## src/rtl/dispatch_controller.sv

```systemverilog
// Instruction dispatcher: decodes opcodes, issues them round-robin onto NUM_UNITS
// ALU units with per-unit occupancy counters, and counts illegal opcodes.
module dispatch_controller #(
    parameter int OPCODE_W  = 8,
    parameter int NUM_UNITS = 2,
    parameter int MUL_LAT   = 3,
    parameter int DIV_LAT   = 8
) (
    input  logic                 clk,
    input  logic                 rst_n,
    input  logic                 in_valid,
    input  logic [OPCODE_W-1:0]  in_opcode,
    output logic                 in_ready,
    output logic                 issue_valid,
    output logic [3:0]           issue_op,
    output logic [NUM_UNITS-1:0] issue_unit,
    output logic [NUM_UNITS-1:0] unit_busy,
    output logic [NUM_UNITS-1:0] retire,
    output logic                 illegal,
    output logic [7:0]           illegal_count
);
    localparam int MAX_LAT = (MUL_LAT > DIV_LAT) ? MUL_LAT : DIV_LAT;
    localparam int CNT_W   = $clog2(MAX_LAT + 1);
    localparam int PTR_W   = (NUM_UNITS > 1) ? $clog2(NUM_UNITS) : 1;
    localparam int EXT_W   = OPCODE_W + 1;

    // Handshake: an instruction is accepted in any cycle where in_valid and
    // in_ready are both high; in_ready depends only on registered counters.

    logic [CNT_W-1:0]     cnt [NUM_UNITS];
    logic [PTR_W-1:0]     ptr;
    logic [NUM_UNITS-1:0] avail;
    logic                 legal;
    logic [3:0]           dec_op;
    logic [CNT_W-1:0]     occ;
    logic                 accept;
    logic                 take;
    logic                 bad;
    logic [PTR_W-1:0]     sel_idx;
    logic [NUM_UNITS-1:0] sel_onehot;
    logic                 sel_found;
    int                   idx;

    always_comb begin
        dec_op = in_opcode[3:0];
        legal  = ({1'b0, in_opcode} < EXT_W'(16)) && (dec_op != 4'h0) && (dec_op != 4'hD);
        case (dec_op)
            4'h3:       occ = CNT_W'(MUL_LAT);
            4'h4, 4'h5: occ = CNT_W'(DIV_LAT);
            default:    occ = CNT_W'(1);
        endcase
    end

    // A unit finishing this cycle (cnt == 1) already counts as available.
    always_comb begin
        avail     = '0;
        unit_busy = '0;
        retire    = '0;
        for (int i = 0; i < NUM_UNITS; i++) begin
            avail[i]     = (cnt[i] <= CNT_W'(1));
            unit_busy[i] = (cnt[i] != '0);
            retire[i]    = (cnt[i] == CNT_W'(1));
        end
    end

    assign in_ready = |avail;
    assign accept   = in_valid && in_ready;
    assign take     = accept && legal;
    assign bad      = accept && !legal;

    // First available unit at or after the pointer, wrapping around.
    always_comb begin
        sel_found = 1'b0;
        sel_idx   = '0;
        idx       = 0;
        for (int i = 0; i < NUM_UNITS; i++) begin
            idx = int'(ptr) + i;
            if (idx >= NUM_UNITS) idx = idx - NUM_UNITS;
            if (!sel_found && avail[idx]) begin
                sel_found = 1'b1;
                sel_idx   = PTR_W'(idx);
            end
        end
        sel_onehot = NUM_UNITS'(1) << sel_idx;
    end

    always_ff @(posedge clk) begin
        if (!rst_n) begin
            for (int i = 0; i < NUM_UNITS; i++) cnt[i] <= '0;
            ptr           <= '0;
            issue_valid   <= 1'b0;
            issue_op      <= 4'h0;
            issue_unit    <= '0;
            illegal       <= 1'b0;
            illegal_count <= 8'h00;
        end else begin
            for (int i = 0; i < NUM_UNITS; i++) begin
                if (take && sel_onehot[i]) cnt[i] <= occ;
                else if (cnt[i] != '0)     cnt[i] <= cnt[i] - CNT_W'(1);
            end
            if (take) begin
                if (sel_idx == PTR_W'(NUM_UNITS - 1)) ptr <= '0;
                else                                  ptr <= sel_idx + PTR_W'(1);
            end
            issue_valid <= take;
            issue_op    <= take ? dec_op : 4'h0;
            issue_unit  <= take ? sel_onehot : '0;
            illegal     <= bad;
            if (bad && illegal_count != 8'hFF) illegal_count <= illegal_count + 8'h01;
        end
    end
endmodule
```

## config.mk

```make
export PLATFORM = ihp-sg13g2
export DESIGN_NAME = dispatch_controller
export DESIGN_NICKNAME = d
export VERILOG_FILES = /design/src/rtl/dispatch_controller.sv
export SDC_FILE = /design/constraint.sdc
export NUM_CORES = 1
export LEC_CHECK = 0
export BUFFER_PORTS_ARGS = -buffer_cell sg13g2_buf_2
export CORE_ASPECT_RATIO = 0.7
export CORE_MARGIN = 22
export CORE_UTILIZATION = 38
export CTS_BUF_LIST = sg13g2_buf_16
export DETAILED_ROUTE_END_ITERATION = 10
export GPL_ROUTABILITY_DRIVEN = 1
export GPL_TIMING_DRIVEN = 0
export RECOVER_POWER = 50
export SYNTH_ARGS = -nofsm -noshare
export SYNTH_HDL_FRONTEND = slang
export SYNTH_SLANG_ARGS = --single-unit
```

## constraint.sdc

```tcl
create_clock -name clk -period 1.35 [get_ports clk]
set_input_delay 0 -clock clk [delete_from_list [all_inputs] [get_ports clk]]
set_output_delay 0 -clock clk [all_outputs]
set_load 0.005 [all_outputs]
```

==> run summary, run 1 <==
outcome -> finished, final reports clean
Max VDD drop -> 3920 uV
filler instances -> 327
vias in the first global route -> 1088
Leak Pwr -> 0.174 uW
CTS max path bufs -> 2
start of the worst register-to-register path -> cnt[1][2]
total CTS buffers -> 5
routing usage on Metal4 -> 0%
TritonCTS clock tree -> built
switching power -> 269 uW
Yosys reg bits -> 25
Inst Count DP -> 190
Yosys cell types -> 29
Required @ worst endpoint -> 1370 ps
Seq/Total Area, Yosys -> 54.6%
Ports -> 32
share of post-route cells with drive strength above 1 -> 14.0%
Total Power -> 1860 uW
Post-layout nets -> 210
row cnt -> 16
clock sink count -> 25
via density per instance -> 5.23
# hold bufs at CTS -> 0
pin count of the biggest net entering global routing -> 9
Hold Crit Start -> in_opcode[2]
CP Capture Type -> register
Horiz. Die Dim -> 136 um
global route overflow -> 0
GRT Total Usage -> 4.29%
worst skew pair latency -> 130 ps
Clock power frac -> 41.4%
total number of vias -> 1045
Max-slew headroom -> 89.6%
post-synthesis mux area share -> 0%
Clock Skew -> 1.40 ps
max-capacitance violation count -> 0
Metal3 Use GR -> 7.04%
Simple-Gate Fraction of Synth Area -> 31.6%
Core ar. -> 5540 sq um
tap cells -> 0
worst min-delay path class -> input pin to register
Metal2 usage -> 10.4%
largest family of logic cells by synthesized area -> simple AND/OR/NAND/NOR gates
Root Driver -> buf_16
cell depth of the worst hold path -> 2
starting density of the core -> 40.4%
non-filler instance count after layout -> 200
gpl congestion -> 0.495
fin. max-slew vios -> 0
sw frac -> 14.4%
Crit Path Category -> register to register
P_int -> 1590 uW
first-pass GRT wire length -> 6780 um
Post-Synthesis Cell Area -> 2240 sq um
CP max FO -> 8
Die Footprint -> 14700 sq um
Iter 0 DRT Violations -> 84
Fin Hold WS -> 34.4 ps
DRT antenna net count -> 0
cells after synthesis -> 131
clock-pin slew on the worst setup and hold paths -> 20 ps
worst r2r path cells -> 7
area of the multi-input gates -> 949 sq um
Final Hold Viols -> 0
P&R area growth vs syn -> 32.0%
post-DR wirelength/cell -> 21.9 um
storage element area -> 1220 sq um
final setup fails -> 0
port bufs -> 31
Yosys Warn Count -> 1
DP HPWL -> 3540 um
Critical Path AT -> 1270 ps
Worst setup SP type -> register
r2r endpoint -> illegal_count[2]
global routing's busiest layer -> Metal2
RSZ-0062 raised after global routing -> false
Min Clock Period, post-route -> 1250 ps
initial antenna violation count -> 0
# DRC -> 0
Ant. Diodes -> 0
TNS Setup -> 0 ps
Power Dens Cells -> 629 nW/um^2
final core utilization -> 53.4%
register share of total power -> 54.9%
worst slew pin tran -> 261 ps
XOR/XNOR Fraction of Synth Area -> 2.59%
final worst-path cycle share -> 92.3%
# H-tree levels -> 2
Gate power share -> 3.7%
Compound-Gate Fraction of Synth Area -> 8.17%
Synth Area per Inst -> 17.1 sq um
DRT Wirelength -> 4370 um
Fmax -> 0.802 GHz
TritonRoute pass-1 iters -> 4
reg-to-reg setup timing slack -> 100 ps
WHS Endpoint -> issue_op[2]
max-fanout violation count -> 0
height of the chip -> 108 um
[critical path, cell delays in order (launching register included)]
cell and delay, ps:
dfrbpq_1 200, nor3_2 120, buf_2 150, o21ai_1 130, buf_4 120, nor4_1 180, xor2_1 140, and2_1 90
[kinds of logic after synthesis]
| family | after synthesis |
|---|---|
| compound gates | 19 |
| flops | 25 |
| xor+xnor | 4 |
| buf+inv | 10 |
| simple gates | 72 |
| other cells | 1 |
[cell type report]
type | instances | area share, %
buffer | 3 | 0.797
timing repair buffer | 37 | 10.2
multi-input combinational | 95 | 32.0
clock buffer | 5 | 7.66
tie | 25 | 6.13
sequential | 25 | 41.4
inverter | 7 | 1.29
clock inverter | 3 | 0.551
[cell usage in the layout, fill, tap and decap left out]
cell type / netlist / layout
buf_1: 2 / 24
nor2b_1: 9 / 9
nor3_2: 2 / 2
or4_1: 1 / 1
nand4_1: 4 / 4
buf_4: 0 / 1
buf_2: 1 / 15
and3_1: 2 / 2
and4_1: 1 / 1
tiehi: 1 / 25
inv_1: 7 / 10
nor3_1: 3 / 3
nand3b_1: 1 / 1
nor4_2: 2 / 2
nor2_1: 9 / 9
xor2_1: 2 / 2
a21oi_1: 7 / 7
or2_1: 2 / 2
and2_1: 16 / 16
a22oi_1: 3 / 3
nand2b_1: 5 / 5
nor4_1: 3 / 3
o21ai_1: 8 / 8
buf_16: 0 / 5
and3_2: 1 / 1
or2_2: 2 / 2
dfrbpq_1: 25 / 25
or3_1: 1 / 1
xnor2_1: 2 / 2
nand2_1: 8 / 8
a221oi_1: 1 / 1
[registers in the layout, summed over array words and instances (netlist names)]
| register | count |
|---|---|
| cnt | 8 |
| illegal | 1 |
| illegal_count | 8 |
| issue_op | 4 |
| issue_unit | 2 |
| issue_valid | 1 |
| ptr | 1 |
[per-layer routing]
| layer | vias to the layer above | wire [um] |
|---|---|---|
| Metal1 | 578 | - |
| Metal5 | - | 0 |
| Metal3 | 16 | 2060 |
| Metal4 | 0 | 62 |
| Metal2 | 451 | 2250 |
[power groups by stage]
stage	Combinational [uW]	Clock (uW)	Sequential, uW
floorplan	37.2	0	1030
global placement	64.2	0	1030
detailed placement	67.4	0	1030
CTS	69.6	785	1020
global route	76.3	815	1020
finish	68.4	772	1020
[worst max path at each step]
stage                     startpoint               end  slack (ps)  cells after the start
after floorplan            cnt[1][2]  illegal_count[6]         210                      5
after global placement     cnt[1][2]  illegal_count[6]          60                      5
after detailed placement   cnt[1][2]  illegal_count[6]         -20                      6
after CTS                  cnt[1][2]  illegal_count[1]          50                      7
after global routing       cnt[1][2]  illegal_count[1]           7                      7
final                      cnt[1][2]  illegal_count[2]         100                      7
[stage by stage]
stage	cell area [sq um]	worst slack, ps
final	2960	104
after global routing	2960	7.34
after CTS	2990	52.2
after detailed placement	2730	-19.0
after global placement	2700	60.8
after floorplan	2420	211
[repair_timing]
action	in CTS	in global routing
setup buffers	2	0
pin swaps	1	0
gates resized for setup	0	1
setup endpoints to repair	1	5
[Yosys cell counts, drive strengths merged]
master,count,area (sq um)
nand4,4,43.5
or4,1,14.5
nor2,9,65.3
nor4,5,76.2
nand3b,1,12.7
and4,1,14.5
nand2b,5,45.4
a221oi,1,14.5
xor2,2,29.0
a21oi,7,63.5
o21ai,8,72.6
nand2,8,58.1
nor3,5,59.9
inv,7,38.1
or2,4,39.9
buf,3,23.6
and2,16,145
tiehi,1,7.26
nor2b,9,81.6
or3,1,12.7
and3,3,38.1
xnor2,2,29.0
dfrbpq,25,1220
a22oi,3,32.5
No activity file was read; power rests on OpenSTA's default activity.
==> inputs of run 2 (changes only) <==
BUFFER_PORTS_ARGS = not set   (was -buffer_cell sg13g2_buf_2)
CORE_ASPECT_RATIO = 0.9   (was 0.7)
DONT_BUFFER_PORTS = 1   (was not set)
==> run summary, run 2 (same netlist as run 1, synthesis figures left out) <==
Max VDD drop -> 2980 uV
fin. max-slew vios -> 0
buffers and inverters on the worst path -> 2
share of post-route cells with drive strength above 1 -> 8.67%
register share of total power -> 55.6%
P&R area growth vs syn -> 24.3%
outcome -> finished, final reports clean
Ports -> 32
Inst Count DP -> 159
Die Footprint -> 14600 sq um
critical path cell sequence -> nor3_2 -> buf_2 -> o21ai_1 -> buf_4 -> nor4_1 -> xor2_1 -> and2_1
Horiz. Die Dim -> 125 um
pin count of the biggest net entering global routing -> 9
final worst-path cycle share -> 94.8%
Total Power -> 1840 uW
Root Driver -> buf_16
row cnt -> 19
P_int -> 1590 uW
top flop regs -> cnt (8), illegal_count (8), issue_op (4)
max-capacitance violation count -> 0
Gate power share -> 3.2%
cell at the slowest stage of the critical path -> dfrbpq_1
total number of vias -> 930
Critical Path AT -> 1300 ps
total CTS buffers -> 5
TritonRoute pass-1 iters -> 4
tap cells -> 0
clock sink count -> 25
CTS max path bufs -> 2
Fmax -> 0.781 GHz
vias in the first global route -> 937
initial antenna violation count -> 0
DP HPWL -> 3350 um
CP Capture Type -> register
Crit Path Category -> register to register
Ant. Diodes -> 0
worst skew pair latency -> 130 ps
Clock Skew -> 1.27 ps
crit-path leading delay family -> simple AND/OR/NAND/NOR gates
clock-pin slew on the worst setup and hold paths -> 20 ps
via density per instance -> 5.38
Clock power frac -> 41.2%
Leak Pwr -> 0.203 uW
Required @ worst endpoint -> 1370 ps
Power Dens Cells -> 661 nW/um^2
# H-tree levels -> 2
non-filler instance count after layout -> 173
worst min-delay path class -> input pin to register
most frequent cells in the layout -> 25 x dfrbpq_1, 25 x tiehi, 16 x and2_1
port bufs -> 0
first-pass GRT wire length -> 6460 um
CP peak stage delay -> 200 ps
final setup fails -> 0
Final Hold Viols -> 0
Worst setup SP type -> register
Post-layout nets -> 183
pre-CTS setup slack -> -35.1 ps
max-fanout violation count -> 0
switching power -> 251 uW
# DRC -> 0
DRT antenna net count -> 0
RSZ-0062 raised after global routing -> false
DRT Wirelength -> 4210 um
Core ar. -> 5790 sq um
Iter 0 DRT Violations -> 56
height of the chip -> 117 um
sw frac -> 13.6%
Min Clock Period, post-route -> 1280 ps
starting density of the core -> 38.7%
TritonCTS clock tree -> built
post-DR wirelength/cell -> 24.3 um
gpl congestion -> 0.537
worst setup margin -> 70.0 ps
Max-slew headroom -> 88.9%
global route overflow -> 0
CP max FO -> 8
GRT Total Usage -> 4.08%
worst slew pin tran -> 277 ps
run 2: final timing paths:
kind / start / end / slack, ps / depth (start not counted)
setup / recovery: cnt[1][2] / illegal_count[2] / 70 / 7
hold / removal: in_opcode[1] / cnt[0][1] / 20 / 2
setup reg to reg: cnt[1][2] / illegal_count[2] / 70 / 7
hold reg to reg: illegal_count[3] / illegal_count[3] / 320 / 2
run 2: cell type report:
class,count,area (sq um)
inverter,7,38.1
multi-input combinational,95,949
sequential,25,1220
fill,337,3000
clock inverter,3,16.3
tie,25,181
clock buffer,5,227
buffer,3,23.6
timing repair buffer,10,127
run 2: stage by stage:
step / TNS (ps) / instance area, sq um / utilization (%) / hold WS [ps]
final: 0 / 2790 / 48.1 / 15.3
after global routing: 0 / 2790 / 48.1 / 30.0
after CTS: 0 / 2790 / 48.1 / 12.7
after detailed placement: -35.1 / 2450 / 42.2 / 88.8
after floorplan: 0 / 2420 / - / 86.5
after global placement: 0 / 2420 / 41.7 / 89.5
run 2: timing repair:
item	in CTS	in global routing
pin swaps	1	0
gates resized for setup	0	1
setup endpoints to repair	1	5
hold endpoints to repair	5	0
hold buffers	5	0
setup buffers	1	0
run 2: power groups by stage:
| stage | combinational [uW] | sequential [uW] | clock (uW) |
|---|---|---|---|
| after floorplan | 37.2 | 1030 | 0 |
| after global placement | 43.3 | 1030 | 0 |
| after detailed placement | 45.9 | 1030 | 0 |
| after CTS | 57.1 | 1020 | 778 |
| after global routing | 64.6 | 1030 | 798 |
| final | 58.2 | 1020 | 759 |
run 2: per-layer routing:
layer	wire (um)	GRT usage [%]
Metal5	0	0
Metal2	2350	10.9
Metal4	38	0
Metal3	1820	6.00
